==> src/rtl/rr_onehot_arbiter_if.sv <==
// rr_onehot_arbiter_if: request/release inputs and registered grant outputs of the round-robin arbiter
interface rr_onehot_arbiter_if #(
  parameter int NUM_REQ = 4
);
  logic [NUM_REQ-1:0]         req_i;
  logic                       done_i;
  logic [NUM_REQ-1:0]         gnt_o;
  logic                       gnt_valid_o;
  logic [$clog2(NUM_REQ)-1:0] gnt_idx_o;
  logic                       timeout_o;
  modport master (output req_i, done_i, input gnt_o, gnt_valid_o, gnt_idx_o, timeout_o);
  modport slave  (input req_i, done_i, output gnt_o, gnt_valid_o, gnt_idx_o, timeout_o);
endinterface

==> src/rtl/rr_onehot_arbiter.sv <==
// rr_onehot_arbiter: hold-until-release round-robin arbiter driving a one-hot mux select; ARB_HOLD_LIMIT_EN adds a forced release after MAX_HOLD cycles
module rr_onehot_arbiter #(
  parameter int NUM_REQ  = 4,
  parameter int MAX_HOLD = 16
) (
  input logic                 clk_i,
  input logic                 reset_i,
  rr_onehot_arbiter_if.slave  bus
);
  localparam int IW = $clog2(NUM_REQ);
  typedef enum logic {IDLE, GRANT} state_t;
  state_t             state_q;
  logic [NUM_REQ-1:0] gnt_q;
  logic               valid_q;
  logic [IW-1:0]      idx_q;
  logic [IW-1:0]      ptr_q;
  logic [IW-1:0]      win_d;
  logic               normal_rel;
  logic               forced_rel;
  assign normal_rel      = bus.done_i | ~bus.req_i[idx_q];
  assign bus.gnt_o       = gnt_q;
  assign bus.gnt_valid_o = valid_q;
  assign bus.gnt_idx_o   = idx_q;
  // Cyclic search from ptr: walk offsets high to low so the smallest offset overwrites last and wins
  always_comb begin
    int j;
    win_d = '0;
    for (int i = NUM_REQ - 1; i >= 0; i--) begin
      j = int'(ptr_q) + i;
      j = (j >= NUM_REQ) ? j - NUM_REQ : j;
      if (bus.req_i[j]) win_d = IW'(j);
    end
  end
  // Grant FSM: a release always passes through IDLE so the mux sees a zero select between owners
  always_ff @(posedge clk_i or posedge reset_i) begin
    if (reset_i) begin
      state_q <= IDLE;
      gnt_q   <= '0;
      valid_q <= 1'b0;
      idx_q   <= '0;
      ptr_q   <= '0;
    end else if (state_q == IDLE) begin
      if (|bus.req_i) begin
        state_q <= GRANT;
        gnt_q   <= NUM_REQ'(1) << win_d;
        valid_q <= 1'b1;
        idx_q   <= win_d;
      end
    end else if (normal_rel | forced_rel) begin
      state_q <= IDLE;
      gnt_q   <= '0;
      valid_q <= 1'b0;
      idx_q   <= '0;
      ptr_q   <= (idx_q == IW'(NUM_REQ - 1)) ? '0 : idx_q + 1'b1;
    end
  end
`ifdef ARB_HOLD_LIMIT_EN
  localparam int CW = $clog2(MAX_HOLD);
  logic [CW-1:0] cnt_q;
  logic          timeout_q;
  assign forced_rel    = cnt_q == CW'(MAX_HOLD - 1);
  assign bus.timeout_o = timeout_q;
  // Hold counter sits at zero while idle so each grant starts fresh; timeout flags only releases the limit alone caused
  always_ff @(posedge clk_i or posedge reset_i) begin
    if (reset_i) begin
      cnt_q     <= '0;
      timeout_q <= 1'b0;
    end else begin
      cnt_q     <= (state_q == GRANT) ? cnt_q + 1'b1 : '0;
      timeout_q <= (state_q == GRANT) && forced_rel && !normal_rel;
    end
  end
`else
  logic unused_hold;
  assign unused_hold   = MAX_HOLD > 1;
  assign forced_rel    = 1'b0;
  assign bus.timeout_o = 1'b0;
`endif
endmodule
==> src/flat_wrapper.sv <==
// flat-port wrapper written by rule: the top's interface ports become plain ports
module rr_onehot_arbiter_flat 
#(
  parameter int NUM_REQ  = 4,
  parameter int MAX_HOLD = 16
)
  (clk_i, reset_i, bus_req_i, bus_done_i, bus_gnt_o, bus_gnt_valid_o, bus_gnt_idx_o, bus_timeout_o);
  rr_onehot_arbiter_if #(.NUM_REQ(NUM_REQ)) bus_i ();
  input logic clk_i;
  input logic reset_i;
  input wire logic [$bits(bus_i.req_i)-1:0] bus_req_i;
  input wire logic [$bits(bus_i.done_i)-1:0] bus_done_i;
  output wire logic [$bits(bus_i.gnt_o)-1:0] bus_gnt_o;
  output wire logic [$bits(bus_i.gnt_valid_o)-1:0] bus_gnt_valid_o;
  output wire logic [$bits(bus_i.gnt_idx_o)-1:0] bus_gnt_idx_o;
  output wire logic [$bits(bus_i.timeout_o)-1:0] bus_timeout_o;
  assign bus_i.req_i = bus_req_i;
  assign bus_i.done_i = bus_done_i;
  assign bus_gnt_o = bus_i.gnt_o;
  assign bus_gnt_valid_o = bus_i.gnt_valid_o;
  assign bus_gnt_idx_o = bus_i.gnt_idx_o;
  assign bus_timeout_o = bus_i.timeout_o;
  rr_onehot_arbiter #(.NUM_REQ(NUM_REQ), .MAX_HOLD(MAX_HOLD)) u_core (.clk_i(clk_i), .reset_i(reset_i), .bus(bus_i));
endmodule
==> config.mk <==
export PLATFORM = asap7
export DESIGN_NAME = rr_onehot_arbiter_flat
export DESIGN_NICKNAME = d
export VERILOG_FILES = /design/src/rtl/rr_onehot_arbiter_if.sv /design/src/rtl/rr_onehot_arbiter.sv /design/src/flat_wrapper.sv
export SDC_FILE = /design/constraint.sdc
export NUM_CORES = 1
export LEC_CHECK = 0
export ABC_AREA = 1
export BUFFER_PORTS_ARGS = -buffer_cell BUFx2_ASAP7_75t_R
export CAP_MARGIN = 20
export CELL_PAD_IN_SITES_DETAIL_PLACEMENT = 1
export CELL_PAD_IN_SITES_GLOBAL_PLACEMENT = 1
export CORE_ASPECT_RATIO = 1.1
export CORE_MARGIN = 1.5
export CORE_UTILIZATION = 40
export CORNER = TC
export CTS_BUF_LIST = BUFx16f_ASAP7_75t_R
export CTS_CLUSTER_SIZE = 24
export DETAILED_ROUTE_END_ITERATION = 6
export GPL_TIMING_DRIVEN = 1
export HOLD_SLACK_MARGIN = 12.0
export PLACE_DENSITY = 0.88
export SLEW_MARGIN = 10
export SYNTH_ARGS = -nofsm -noshare
export SYNTH_HDL_FRONTEND = slang
export SYNTH_SLANG_ARGS = --single-unit
==> constraint.sdc <==
# times in ps, capacitances in fF
create_clock -name clk_i -period 230 [get_ports clk_i]
set_input_delay 11.5 -clock clk_i [delete_from_list [all_inputs] [get_ports clk_i]]
set_output_delay 11.5 -clock clk_i [all_outputs]
set_load 0.5 [all_outputs]
==> impl_metrics.xml, run 1 <==
<?xml version="1.0" encoding="UTF-8"?>
<metrics>
  <group name="worst_setup_path">
    <metric name="worst-setup-path-type" unit="">flop to flop</metric>
    <metric name="critical_path_arrival" unit="ps">284</metric>
    <metric name="worst-path-buf-inv" unit="">2</metric>
    <metric name="cp-start-kind" unit="">flop</metric>
    <metric name="kind_of_cell_with_the_highest_combined_delay_on_the_critical_path" unit="">simple AND/OR/NAND/NOR gates</metric>
    <metric name="endpoint_kind" unit="">flop</metric>
    <metric name="worstPathCellList" unit="">BUFx2 &gt; NAND2x1 &gt; NOR2x1 &gt; NOR2x1 &gt; NAND2x1 &gt; OAI21x1 &gt; NOR2x2 &gt; NOR2x2 &gt; INVx2 &gt; OAI21x1</metric>
    <metric name="crit_path_top_delay_cell" unit="">DFFASRHQNx1_ASAP7_75t_R</metric>
    <metric name="worstPathRequired" unit="ps">245</metric>
    <metric name="cp_max_fo" unit="">5</metric>
    <metric name="critical-path-max-stage-delay" unit="ps">71</metric>
  </group>
  <group name="cells_and_area">
    <metric name="syn2layout_area_growth" unit="%">42.7</metric>
    <metric name="regArea" unit="um^2">3.79</metric>
    <metric name="design_area" unit="um^2">18.3</metric>
    <metric name="postLayoutCoreUtil" unit="">0.603</metric>
    <metric name="fill_cells" unit="">241</metric>
    <metric name="drive_gt1_frac" unit="">0.397</metric>
    <metric name="insertedDiodeCount" unit="">0</metric>
    <metric name="multi_input_comb_area" unit="um^2">7.54</metric>
    <metric name="fin_nets" unit="">160</metric>
  </group>
  <group name="grt">
    <metric name="grt_first_pass_wirelength" unit="um">516</metric>
    <metric name="grt_max_degree" unit="">11</metric>
    <metric name="grt.overflow.total" unit="">0</metric>
    <metric name="vias_in_the_first_global_route" unit="">1061</metric>
    <metric name="grt_usage" unit="">0.0560</metric>
  </group>
  <group name="clock_tree">
    <metric name="tritoncts.num_buffers" unit="">3</metric>
    <metric name="cts.root.buffer_cell" unit="">BUFx16f_ASAP7_75t_R</metric>
    <metric name="cts-root-to-sink-buffers" unit="">2</metric>
    <metric name="number_of_sinks_driven_by_the_clock_tree" unit="">10</metric>
    <metric name="clk_pin_slew_worst_paths" unit="ps">8</metric>
    <metric name="clk_latency" unit="ps">35</metric>
    <metric name="cts_tree" unit="">built</metric>
    <metric name="cts-htree-levels" unit="">1</metric>
  </group>
  <group name="timing">
    <metric name="fmaxAchievable" unit="GHz">3.71</metric>
    <metric name="setup-violations-final" unit="">7</metric>
    <metric name="report.final.slew_viol_count" unit="">0</metric>
    <metric name="rsz0062_at_grt" unit="">true</metric>
    <metric name="timing.setup.tns" unit="ps">-213</metric>
    <metric name="post-route-min-period" unit="ps">269</metric>
    <metric name="finalCritPeriodShare" unit="">1.17</metric>
    <metric name="setup_ws" unit="ps">-39.4</metric>
    <metric name="timing.clock.skew" unit="ps">0.958</metric>
    <metric name="slew-limit-headroom" unit="">0.722</metric>
    <metric name="endpoints_failing_hold" unit="">0</metric>
    <metric name="worst_pin_slew" unit="ps">88.9</metric>
  </group>
  <group name="floorplanning">
    <metric name="die_area" unit="um^2">75.0</metric>
    <metric name="start_util" unit="">0.423</metric>
    <metric name="core_area" unit="um^2">30.3</metric>
    <metric name="pin_count" unit="">15</metric>
    <metric name="placementRows" unit="">21</metric>
    <metric name="die_height" unit="um">8.94</metric>
    <metric name="dieWidth" unit="um">8.40</metric>
  </group>
  <group name="synth">
    <metric name="synth_compound_gate_area_share" unit="">0.222</metric>
    <metric name="mean_cell_area_of_the_mapped_netlist" unit="um^2">0.123</metric>
    <metric name="ys_ff_latch" unit="">10</metric>
    <metric name="synth_top_cells_by_count" unit="">INVx1_ASAP7_75t_R, NAND2x1_ASAP7_75t_R, OAI21x1_ASAP7_75t_R</metric>
    <metric name="synth_ff_type" unit="">DFFASRHQNx1_ASAP7_75t_R</metric>
    <metric name="yosys.area.top_type_share" unit="">0.296</metric>
    <metric name="dominant_combinational_cell_family_by_area_after_synthesis" unit="">simple AND/OR/NAND/NOR gates</metric>
    <metric name="synth_simple_gate_area_frac" unit="">0.331</metric>
    <metric name="yosys.cell_types.count" unit="">23</metric>
    <metric name="synth_sequential_area_ratio" unit="">0.296</metric>
    <metric name="yosys.area.top_type" unit="">DFFASRHQNx1_ASAP7_75t_R</metric>
    <metric name="yosysWarningCount" unit="">1</metric>
    <metric name="syn_inst" unit="">104</metric>
    <metric name="synthArstFlopShare" unit="">1.00</metric>
    <metric name="synth_xor_area_frac" unit="">0.0262</metric>
    <metric name="library_cell_with_the_highest_instance_count_after_synthesis" unit="">INVx1_ASAP7_75t_R</metric>
    <metric name="synthesis.area" unit="um^2">12.8</metric>
    <metric name="synth-adder-area-share" unit="">0</metric>
    <metric name="synth.area.top_cells" unit="">DFFASRHQNx1_ASAP7_75t_R, OAI21x1_ASAP7_75t_R, NAND2x1_ASAP7_75t_R</metric>
  </group>
  <group name="detailed_routing">
    <metric name="detail_route.wirelength" unit="um">335</metric>
    <metric name="detail_route.wl_per_cell" unit="um">1.74</metric>
    <metric name="dr_drc_count" unit="">0</metric>
    <metric name="drt_pass1_iterations" unit="">2</metric>
    <metric name="vias" unit="">1061</metric>
    <metric name="route.detailed.vias_per_inst" unit="">5.50</metric>
    <metric name="drt-initial-drc-count" unit="">8</metric>
    <metric name="wl_m4" unit="um">21</metric>
    <metric name="m3_length" unit="um">190</metric>
    <metric name="detail-route-antenna-nets" unit="">0</metric>
    <metric name="wirelength_m2" unit="um">110</metric>
  </group>
  <group name="status">
    <metric name="violations" unit="">negative setup slack</metric>
    <metric name="run_status" unit="">complete, but fails checks</metric>
  </group>
  <group name="pwr">
    <metric name="power_density" unit="nW/um^2">36700</metric>
    <metric name="p_total" unit="uW">670</metric>
    <metric name="vdd.ir_drop.worst" unit="mV">15.0</metric>
    <metric name="cellLeakagePower" unit="uW">0.0134</metric>
  </group>
  <group name="placed_design">
    <metric name="buffer_ports.inserted" unit="">13</metric>
    <metric name="routabilityCongestion" unit="">0.497</metric>
    <metric name="placed_area" unit="um^2">16.4</metric>
    <metric name="hpwlAfterDp" unit="um">241</metric>
    <metric name="placement.setup.worst_slack" unit="ps">-48.6</metric>
  </group>
  <group name="min_path">
    <metric name="hold_path_class" unit="">primary input to asynchronous set/reset pin</metric>
  </group>
  <group name="run">
    <metric name="drv.max_cap_violation_count" unit="">0</metric>
  </group>
</metrics>
[layout make-up]
cell class              count  share of cell area
well taps                  42              0.0670
tie cells                  11              0.0263
multi-input cells          67               0.412
repair buffers             39               0.181
clock buffers               3              0.0526
flip-flops and latches     10               0.207
inverters                  21              0.0534
[worst paths after layout]
| path | startpoint | endpoint | slack [ps] | cells after the start |
|---|---|---|---|---|
| hold / removal | reset_i | u_core.bus.gnt_idx_o[0]$_DFFE_PP0P_ | 13 | 3 |
| setup / recovery | u_core.ptr_q[0]$_DFFE_PP0P_ | u_core.bus.gnt_o[2]$_DFFE_PP0P_ | -39 | 10 |
| max in group asynchronous | reset_i | u_core.bus.gnt_o[0]$_DFFE_PP0P_ | 197 | 3 |
| hold reg to reg | u_core.bus.gnt_valid_o$_DFFE_PP0P_ | u_core.bus.gnt_valid_o$_DFFE_PP0P_ | 72 | 2 |
| min in group clk_i | bus_req_i[3] | u_core.state_q$_DFF_PP0_ | 40 | 3 |
| setup reg to reg | u_core.ptr_q[0]$_DFFE_PP0P_ | u_core.bus.gnt_o[2]$_DFFE_PP0P_ | -39 | 10 |
[timing repair]
action,in CTS,in global routing
cloned,1,0
resized for setup,0,0
pin swaps,8,3
setup buffers,6,3
setup endpoints to repair,7,9
hold endpoints to repair,10,0
hold buffers,1,0
[tightest hold or removal path, stage by stage]
cell and delay [ps]:
BUFx2_ASAP7_75t_R 15, BUFx2_ASAP7_75t_R 17, INVx1_ASAP7_75t_R 37
[power breakdown]
| group | internal (uW) | switching (uW) | leakage [uW] |
|---|---|---|---|
| registers | 79.6 | 15.3 | 0.00168 |
| clock network | 89.9 | 25.3 | 0.00153 |
| logic | 207 | 254 | 0.0102 |
| total | 376 | 294 | 0.0134 |
[layer usage]
metal	vias to the layer above	GRT usage	part of all wire
M7	-	0	0
M1	403	-	-
M6	0	0	0
M5	0	0.0218	0.036
M2	588	0.0987	0.33
M3	54	0.132	0.57
M4	16	0.0167	0.063
[sequential cells by signal, indices dropped and copies added (netlist names)]
| name | cells |
|---|---|
| u_core.state_q | 1 |
| u_core.ptr_q | 2 |
| u_core.bus.gnt_valid_o | 1 |
| u_core.bus.gnt_idx_o | 2 |
| u_core.bus.gnt_o | 4 |
[placed cells by master (no fill, tap or decap)]
cell type | netlist | final
NOR2x1_ASAP7_75t_R | 9 | 9
OR4x1_ASAP7_75t_R | 1 | 1
NAND2x1_ASAP7_75t_R | 15 | 13
NOR2x2_ASAP7_75t_R | 2 | 2
XOR2x1_ASAP7_75t_R | 1 | 1
BUFx3_ASAP7_75t_R | 1 | 22
INVx2_ASAP7_75t_R | 4 | 4
BUFx6f_ASAP7_75t_R | 0 | 2
INVx1_ASAP7_75t_R | 17 | 17
DFFASRHQNx1_ASAP7_75t_R | 10 | 10
AOI21x1_ASAP7_75t_R | 5 | 5
XOR2x2_ASAP7_75t_R | 1 | 1
NAND3x1_ASAP7_75t_R | 6 | 6
BUFx16f_ASAP7_75t_R | 0 | 3
NAND2x2_ASAP7_75t_R | 2 | 4
OA21x2_ASAP7_75t_R | 5 | 5
TIELOx1_ASAP7_75t_R | 1 | 1
TIEHIx1_ASAP7_75t_R | 1 | 10
AND2x2_ASAP7_75t_R | 2 | 2
BUFx2_ASAP7_75t_R | 1 | 15
NOR3x1_ASAP7_75t_R | 2 | 2
AO21x1_ASAP7_75t_R | 4 | 4
OAI21x1_ASAP7_75t_R | 12 | 12
[through the flow]
step | cells | hold WS (ps)
detailed placement | 179 | 35.0
floorplan | 113 | 11.1
global placement | 179 | 34.2
CTS | 190 | 14.5
finish | 193 | 13.2
global route | 193 | 16.1
[logic make-up after synthesis]
| logic type | count (synthesis) |
|---|---|
| other | 2 |
| and+or+nand+nor | 39 |
| DFF | 10 |
| buffers and inverters | 25 |
| xor gates and xnor gates | 2 |
| AOI/OAI and AO/OA | 26 |
Note: power is estimated with default switching activity, not from simulation.
==> run 2: changes to the inputs <==
- ABC_AREA: 1 -> not set
- CORE_UTILIZATION: 40 -> 37
- PLACE_DENSITY: 0.88 -> 0.86
==> run 2 against run 1 <==
Compared with the run above: the run still ends with negative setup slack unresolved; first-iteration DRC count rose by 140%; clock power barely moved; critical path depth fell by 5; combinational power fell by 66%; worst hold slack got worse by 0.71 ps; fmax rose by 16%; register-to-register slack improved by 37 ps; non-clock buffer count fell by 21; sequential cell count did not move; critical endpoint is now u_core.bus.gnt_idx_o[0]$_DFFE_PP0P_.
==> impl_metrics.xml, run 2 <==
<?xml version="1.0" encoding="UTF-8"?>
<metrics>
  <group name="synth">
    <metric name="yosys.area.top_type" unit="">DFFASRHQNx1_ASAP7_75t_R</metric>
    <metric name="synthesis.area" unit="um^2">8.53</metric>
    <metric name="synth_sequential_area_ratio" unit="">0.444</metric>
    <metric name="library_cell_with_the_highest_instance_count_after_synthesis" unit="">INVx1_ASAP7_75t_R</metric>
    <metric name="yosysWarningCount" unit="">1</metric>
    <metric name="synth_top_cells_by_count" unit="">INVx1_ASAP7_75t_R, DFFASRHQNx1_ASAP7_75t_R, AO21x1_ASAP7_75t_R, AO32x1_ASAP7_75t_R</metric>
    <metric name="synthArstFlopShare" unit="">1.00</metric>
    <metric name="yosys.area.top_type_share" unit="">0.444</metric>
    <metric name="ys_ff_latch" unit="">10</metric>
    <metric name="synth.area.top_cells" unit="">DFFASRHQNx1_ASAP7_75t_R, AO32x1_ASAP7_75t_R, AO21x1_ASAP7_75t_R</metric>
    <metric name="syn_inst" unit="">62</metric>
    <metric name="yosys.cell_types.count" unit="">22</metric>
    <metric name="mean_cell_area_of_the_mapped_netlist" unit="um^2">0.138</metric>
    <metric name="synth_ff_type" unit="">DFFASRHQNx1_ASAP7_75t_R</metric>
  </group>
  <group name="pwr">
    <metric name="p_total" unit="uW">380</metric>
    <metric name="vdd.ir_drop.worst" unit="mV">9.70</metric>
    <metric name="power_density" unit="nW/um^2">31400</metric>
    <metric name="cellLeakagePower" unit="uW">0.00793</metric>
  </group>
  <group name="run">
    <metric name="drv.max_cap_violation_count" unit="">0</metric>
  </group>
  <group name="clock_tree">
    <metric name="cts-root-to-sink-buffers" unit="">2</metric>
    <metric name="clk_pin_slew_worst_paths" unit="ps">8</metric>
    <metric name="cts_tree" unit="">built</metric>
    <metric name="number_of_sinks_driven_by_the_clock_tree" unit="">10</metric>
    <metric name="clk_latency" unit="ps">35</metric>
    <metric name="cts-htree-levels" unit="">1</metric>
    <metric name="cts_post_setup_buffers_inserted" unit="">0</metric>
    <metric name="cts.root.buffer_cell" unit="">BUFx16f_ASAP7_75t_R</metric>
    <metric name="tritoncts.num_buffers" unit="">3</metric>
  </group>
  <group name="detailed_routing">
    <metric name="vias" unit="">664</metric>
    <metric name="highest_layer" unit="">M5</metric>
    <metric name="drt-initial-drc-count" unit="">19</metric>
    <metric name="wirelength_m2" unit="um">64</metric>
    <metric name="route.detailed.vias_per_inst" unit="">5.27</metric>
    <metric name="m3_length" unit="um">99</metric>
    <metric name="drt_pass1_iterations" unit="">2</metric>
    <metric name="detail_route.wl_per_cell" unit="um">1.48</metric>
    <metric name="wl_m4" unit="um">14</metric>
    <metric name="detail_route.wirelength" unit="um">187</metric>
    <metric name="detail-route-antenna-nets" unit="">0</metric>
    <metric name="dr_drc_count" unit="">0</metric>
  </group>
  <group name="status">
    <metric name="run_status" unit="">complete, but fails checks</metric>
    <metric name="violations" unit="">negative setup slack</metric>
  </group>
  <group name="cells_and_area">
    <metric name="syn2layout_area_growth" unit="%">41.7</metric>
    <metric name="insertedDiodeCount" unit="">0</metric>
    <metric name="largest_register_ff_count" unit="">4</metric>
    <metric name="fill_cells" unit="">167</metric>
    <metric name="fin_nets" unit="">98</metric>
    <metric name="mostFrequentLayoutCell" unit="">BUFx2_ASAP7_75t_R</metric>
    <metric name="layout.cells.most_common_list" unit="">BUFx2_ASAP7_75t_R, INVx1_ASAP7_75t_R, DFFASRHQNx1_ASAP7_75t_R, TIEHIx1_ASAP7_75t_R</metric>
    <metric name="drive_gt1_frac" unit="">0.367</metric>
  </group>
  <group name="grt">
    <metric name="grt.overflow.total" unit="">0</metric>
    <metric name="grt_first_pass_wirelength" unit="um">300</metric>
    <metric name="grt_usage" unit="">0.0390</metric>
    <metric name="vias_in_the_first_global_route" unit="">659</metric>
    <metric name="grt_max_degree" unit="">11</metric>
  </group>
  <group name="floorplanning">
    <metric name="start_util" unit="">0.387</metric>
    <metric name="dieWidth" unit="um">7.58</metric>
    <metric name="placementRows" unit="">18</metric>
    <metric name="die_area" unit="um^2">60.9</metric>
    <metric name="pin_count" unit="">15</metric>
    <metric name="die_height" unit="um">8.04</metric>
    <metric name="core_area" unit="um^2">22.0</metric>
  </group>
  <group name="worst_setup_path">
    <metric name="critical_path_arrival" unit="ps">261</metric>
    <metric name="worst-setup-path-type" unit="">flop to flop</metric>
    <metric name="cp_max_fo" unit="">5</metric>
    <metric name="endpoint_kind" unit="">flop</metric>
    <metric name="timing.reg2reg.worst_path_depth" unit="">5</metric>
    <metric name="worstPathRequired" unit="ps">259</metric>
    <metric name="reg2reg_slack" unit="ps">-2</metric>
    <metric name="cp-start-kind" unit="">flop</metric>
  </group>
  <group name="min_path">
    <metric name="hold_path_class" unit="">primary input to asynchronous set/reset pin</metric>
  </group>
  <group name="placed_design">
    <metric name="routabilityCongestion" unit="">0.476</metric>
    <metric name="placement.setup.worst_slack" unit="ps">-6.16</metric>
    <metric name="hpwlAfterDp" unit="um">157</metric>
    <metric name="buffer_ports.inserted" unit="">13</metric>
  </group>
  <group name="timing">
    <metric name="finalCritPeriodShare" unit="">1.01</metric>
    <metric name="worst_pin_slew" unit="ps">82.7</metric>
    <metric name="endpoints_failing_hold" unit="">0</metric>
    <metric name="setup_ws" unit="ps">-1.91</metric>
    <metric name="fmaxAchievable" unit="GHz">4.31</metric>
    <metric name="post-route-min-period" unit="ps">232</metric>
    <metric name="setup-violations-final" unit="">2</metric>
    <metric name="timing.setup.tns" unit="ps">-2.40</metric>
    <metric name="rsz0062_at_grt" unit="">true</metric>
    <metric name="slew-limit-headroom" unit="">0.742</metric>
    <metric name="timing.clock.skew" unit="ps">0.965</metric>
    <metric name="report.final.slew_viol_count" unit="">0</metric>
  </group>
</metrics>
[run 2: critical path, stage by stage (launching register included)]
cell	delay (ps)
DFFASRHQNx1_ASAP7_75t_R	69
AND2x2_ASAP7_75t_R	31
AO21x1_ASAP7_75t_R	24
AO221x2_ASAP7_75t_R	44
BUFx3_ASAP7_75t_R	25
AO32x1_ASAP7_75t_R	33
[run 2: per-stage QoR]
step / hold WS, ps / util / instances / cell area, um^2
final: 12.5 / 0.548 / 126 / 12.1
after global placement: 32.6 / 0.498 / 121 / 11.0
after detailed placement: 33.6 / 0.498 / 121 / 11.0
after floorplan: 11.1 / - / 71 / 8.92
after global routing: 14.3 / 0.548 / 126 / 12.1
after CTS: 13.8 / 0.548 / 126 / 12.1
[run 2: final cells by class]
| class | count | area, um^2 | area share |
|---|---|---|---|
| Sequential cell | 10 | 3.79 | 0.314 |
| Multi-Input combinational cell | 34 | 3.78 | 0.312 |
| Timing Repair Buffer | 18 | 1.37 | 0.113 |
| Tap cell | 36 | 1.05 | 0.0869 |
| Clock buffer | 3 | 0.962 | 0.0796 |
| Inverter | 13 | 0.598 | 0.0495 |
| Tie cell | 11 | 0.481 | 0.0398 |
| Clock inverter | 1 | 0.0583 | 0.00483 |
[run 2: path summary, 6_finish.rpt]
check                                                     from                                  end
max                        u_core.bus.gnt_idx_o[0]$_DFFE_PP0P_  u_core.bus.gnt_idx_o[0]$_DFFE_PP0P_
min                                                    reset_i      u_core.bus.gnt_o[1]$_DFFE_PP0P_
max reg2reg                u_core.bus.gnt_idx_o[0]$_DFFE_PP0P_  u_core.bus.gnt_idx_o[0]$_DFFE_PP0P_
min reg2reg                    u_core.bus.gnt_o[3]$_DFFE_PP0P_      u_core.bus.gnt_o[3]$_DFFE_PP0P_
max in group asynchronous                              reset_i      u_core.bus.gnt_o[2]$_DFFE_PP0P_
min in group clk_i                                  bus_done_i             u_core.state_q$_DFF_PP0_
[run 2: kinds of logic after synthesis]
| family | synth area share |
|---|---|
| flip-flops | 0.444 |
| XOR/XNOR | 0.0188 |
| buffers and inverters | 0.104 |
| AND/OR/NAND/NOR | 0.101 |
| other | 0.0103 |
| AO/OA/AOI/OAI | 0.321 |
[run 2: timing repair]
| action | in CTS | in global routing |
|---|---|---|
| setup endpoints to repair | 6 | 6 |
| hold endpoints to repair | 10 | 0 |
| cloned | 0 | 0 |
| pin swaps | 1 | 0 |
| hold buffers | 1 | 0 |
| gates resized for setup | 1 | 0 |
[run 2: per-layer routing]
| layer | track usage | up-vias |
|---|---|---|
| M1 | - | 258 |
| M3 | 0.0814 | 32 |
| M2 | 0.0722 | 363 |
| M5 | 0.0201 | 0 |
| M4 | 0.0161 | 11 |
| M7 | 0 | - |
| M6 | 0 | 0 |
[run 2: where the power goes]
group          internal, uW  switching [uW]  total (uW)
logic                  84.8            70.2         155
registers              85.7            20.7         106
clock network          91.0            27.1         118
total                   262             118         380
==> run 3: changes to the inputs <==
--- a/config.mk
+++ b/config.mk
@@ -9,7 +9,5 @@
 export CAP_MARGIN = 20
-export CELL_PAD_IN_SITES_DETAIL_PLACEMENT = 1
-export CELL_PAD_IN_SITES_GLOBAL_PLACEMENT = 1
 export CORE_ASPECT_RATIO = 1.1
 export CORE_MARGIN = 1.5
-export CORE_UTILIZATION = 37
+export CORE_UTILIZATION = 45
 export CORNER = TC
@@ -20,3 +18,3 @@
 export HOLD_SLACK_MARGIN = 12.0
-export PLACE_DENSITY = 0.86
+export PLACE_DENSITY = 0.83
 export SLEW_MARGIN = 10
--- a/constraint.sdc
+++ b/constraint.sdc
@@ -4,2 +4,2 @@
 set_output_delay 11.5 -clock clk_i [all_outputs]
-set_load 0.5 [all_outputs]
+set_load 1 [all_outputs]
==> run 3 against run 2 <==
Compared with the run above: the flow still finishes with violations (negative setup slack); combinational power rose by 3%; die area fell by 11%; non-clock buffer count did not move; global-route usage rose by 0.63 points; first-iteration DRC count rose by 53%; via count rose by 0.75%; highest routed layer unchanged.
==> impl_metrics.xml, run 3 (synthesized netlist as in run 2, its figures left out) <==
<?xml version="1.0" encoding="UTF-8"?>
<metrics>
  <group name="worst_setup_path">
    <metric name="cp_max_fo" unit="">5</metric>
    <metric name="critical_r2r_capture" unit="">u_core.bus.gnt_o[1]$_DFFE_PP0P_</metric>
    <metric name="timing.reg2reg.worst_path_depth" unit="">5</metric>
    <metric name="worst-setup-path-type" unit="">flop to flop</metric>
    <metric name="reg2reg_from" unit="">u_core.bus.gnt_idx_o[0]$_DFFE_PP0P_</metric>
    <metric name="crit_path_top_delay_cell" unit="">DFFASRHQNx1_ASAP7_75t_R</metric>
    <metric name="critical_path_arrival" unit="ps">259</metric>
    <metric name="endpoint_kind" unit="">flop</metric>
    <metric name="worstPathCellList" unit="">AND2x2 &gt; AO21x1 &gt; AO221x2 &gt; AND2x4 &gt; AO32x1</metric>
    <metric name="worst-path-buf-inv" unit="">0</metric>
    <metric name="reg2reg_slack" unit="ps">-1</metric>
    <metric name="critical-path-max-stage-delay" unit="ps">69</metric>
    <metric name="kind_of_cell_with_the_highest_combined_delay_on_the_critical_path" unit="">compound AO/OA/AOI/OAI gates</metric>
    <metric name="cp-start-kind" unit="">flop</metric>
    <metric name="worstPathRequired" unit="ps">258</metric>
  </group>
  <group name="floorplanning">
    <metric name="die_height" unit="um">7.57</metric>
    <metric name="dieWidth" unit="um">7.15</metric>
    <metric name="placementRows" unit="">16</metric>
    <metric name="die_area" unit="um^2">54.1</metric>
    <metric name="start_util" unit="">0.481</metric>
    <metric name="pin_count" unit="">15</metric>
    <metric name="core_area" unit="um^2">17.7</metric>
  </group>
  <group name="cells_and_area">
    <metric name="drive_gt1_frac" unit="">0.360</metric>
    <metric name="layout.cells.most_common_list" unit="">BUFx2_ASAP7_75t_R, INVx1_ASAP7_75t_R, DFFASRHQNx1_ASAP7_75t_R, TIEHIx1_ASAP7_75t_R</metric>
    <metric name="fin_nets" unit="">98</metric>
    <metric name="regArea" unit="um^2">3.79</metric>
    <metric name="syn2layout_area_growth" unit="%">39.7</metric>
    <metric name="multi_input_comb_area" unit="um^2">3.78</metric>
    <metric name="fill_cells" unit="">112</metric>
    <metric name="largest_register_ff_count" unit="">4</metric>
    <metric name="insertedDiodeCount" unit="">0</metric>
    <metric name="fin_cells" unit="">121</metric>
    <metric name="mostFrequentLayoutCell" unit="">BUFx2_ASAP7_75t_R</metric>
  </group>
  <group name="grt">
    <metric name="grt_first_pass_wirelength" unit="um">307</metric>
    <metric name="vias_in_the_first_global_route" unit="">702</metric>
    <metric name="grt_max_degree" unit="">11</metric>
    <metric name="grt_usage" unit="">0.0452</metric>
    <metric name="grt.overflow.total" unit="">0</metric>
  </group>
  <group name="pwr">
    <metric name="cellLeakagePower" unit="uW">0.00788</metric>
    <metric name="vdd.ir_drop.worst" unit="mV">9.48</metric>
    <metric name="power_density" unit="nW/um^2">31700</metric>
  </group>
  <group name="detailed_routing">
    <metric name="wl_m4" unit="um">18</metric>
    <metric name="route.detailed.vias_per_inst" unit="">5.53</metric>
    <metric name="vias" unit="">669</metric>
    <metric name="wirelength_m2" unit="um">56</metric>
    <metric name="drt_pass1_iterations" unit="">2</metric>
    <metric name="dr_drc_count" unit="">0</metric>
    <metric name="drt-initial-drc-count" unit="">29</metric>
    <metric name="detail-route-antenna-nets" unit="">0</metric>
    <metric name="highest_layer" unit="">M5</metric>
    <metric name="m3_length" unit="um">91</metric>
    <metric name="detail_route.wl_per_cell" unit="um">1.45</metric>
    <metric name="detail_route.wirelength" unit="um">176</metric>
  </group>
  <group name="timing">
    <metric name="fmaxAchievable" unit="GHz">4.33</metric>
    <metric name="timing.clock.skew" unit="ps">0.768</metric>
    <metric name="setup-violations-final" unit="">5</metric>
    <metric name="post-route-min-period" unit="ps">231</metric>
    <metric name="fin_worst_hold_slack" unit="ps">12.6</metric>
    <metric name="slew-limit-headroom" unit="">0.740</metric>
    <metric name="report.final.slew_viol_count" unit="">0</metric>
    <metric name="setup_ws" unit="ps">-1.03</metric>
    <metric name="rsz0062_at_grt" unit="">true</metric>
    <metric name="endpoints_failing_hold" unit="">0</metric>
    <metric name="finalCritPeriodShare" unit="">1.00</metric>
    <metric name="worst_pin_slew" unit="ps">83.1</metric>
  </group>
  <group name="clock_tree">
    <metric name="cts-htree-levels" unit="">1</metric>
    <metric name="clk_latency" unit="ps">34</metric>
    <metric name="number_of_sinks_driven_by_the_clock_tree" unit="">10</metric>
    <metric name="cts_tree" unit="">built</metric>
    <metric name="clk_pin_slew_worst_paths" unit="ps">8</metric>
    <metric name="cts-root-to-sink-buffers" unit="">2</metric>
    <metric name="tritoncts.num_buffers" unit="">3</metric>
    <metric name="cts.root.buffer_cell" unit="">BUFx16f_ASAP7_75t_R</metric>
  </group>
  <group name="status">
    <metric name="violations" unit="">negative setup slack</metric>
    <metric name="run_status" unit="">complete, but fails checks</metric>
  </group>
  <group name="run">
    <metric name="drv.max_cap_violation_count" unit="">0</metric>
  </group>
  <group name="placed_design">
    <metric name="numPlacedInstances" unit="">117</metric>
    <metric name="placement.setup.worst_slack" unit="ps">-4.91</metric>
    <metric name="buffer_ports.inserted" unit="">13</metric>
    <metric name="routabilityCongestion" unit="">0.500</metric>
    <metric name="hpwlAfterDp" unit="um">138</metric>
  </group>
  <group name="min_path">
    <metric name="hold_path_class" unit="">primary input to asynchronous set/reset pin</metric>
  </group>
</metrics>
==> run 3: cell count changes in the layout (fill, tap and decap cells not counted), sizes merged <==
| cell | previous run | this run |
|---|---|---|
| INV | 14 | 13 |
==> run 3: cell type report <==
type / count / share of cell area
sequential: 10 / 0.318
multi-input combinational: 34 / 0.317
timing repair buffer: 18 / 0.115
clock buffer: 3 / 0.0808
tap: 32 / 0.0783
inverter: 13 / 0.0502
tie: 11 / 0.0404
==> run 3: per-layer routing <==
layer,global-route usage,up-vias
M7,0,-
M6,0,0
M5,0.0231,0
M4,0.0241,12
M3,0.0964,46
M2,0.0769,354
M1,-,257
==> run 3: worst min-delay path: cells and delay by family <==
kind | cells | cell delay (ps)
buf+inv | 3 | 66
==> run 3: stage by stage <==
step | setup TNS [ps] | total power, uW | instance area (um^2) | utilization
2_1_floorplan | -11.3 | 225 | 8.92 | -
3_3_place_gp | -1.35 | 261 | 10.9 | 0.613
3_5_place_dp | -21.4 | 263 | 10.9 | 0.613
4_1_cts | -4.95 | 379 | 11.9 | 0.672
5_1_grt | -48.0 | 393 | 11.9 | 0.672
6_report | -3.48 | 378 | 11.9 | 0.672
==> run 3: what timing repair did <==
item                                    CTS  global route
gates resized for setup                   1             0
pin swaps                                 5             2
setup buffers                             0             0
endpoints found under the setup margin    7             8
hold buffers                              1             0
hold endpoints to repair                 10             0
==> run 3: report_power, final <==
group	internal, uW	leakage, uW	switching (uW)
registers	85.7	0.00170	19.4
logic	85.0	0.00464	74.1
clock network	89.8	0.00153	23.7
==> run 3: worst max-delay path by stage <==
| stage | from | endpoint | cells after the start |
|---|---|---|---|
| 2_1_floorplan | u_core.bus.gnt_idx_o[0]$_DFFE_PP0P_ | u_core.bus.gnt_o[0]$_DFFE_PP0P_ | 6 |
| 3_3_place_gp | u_core.bus.gnt_idx_o[0]$_DFFE_PP0P_ | u_core.bus.gnt_idx_o[0]$_DFFE_PP0P_ | 5 |
| 3_5_place_dp | u_core.bus.gnt_idx_o[0]$_DFFE_PP0P_ | u_core.bus.gnt_idx_o[0]$_DFFE_PP0P_ | 5 |
| 4_1_cts | u_core.bus.gnt_idx_o[0]$_DFFE_PP0P_ | u_core.bus.gnt_o[1]$_DFFE_PP0P_ | 5 |
| 5_1_grt | u_core.bus.gnt_idx_o[0]$_DFFE_PP0P_ | u_core.bus.gnt_o[0]$_DFFE_PP0P_ | 5 |
| 6_report | u_core.bus.gnt_idx_o[0]$_DFFE_PP0P_ | u_core.bus.gnt_o[1]$_DFFE_PP0P_ | 5 |
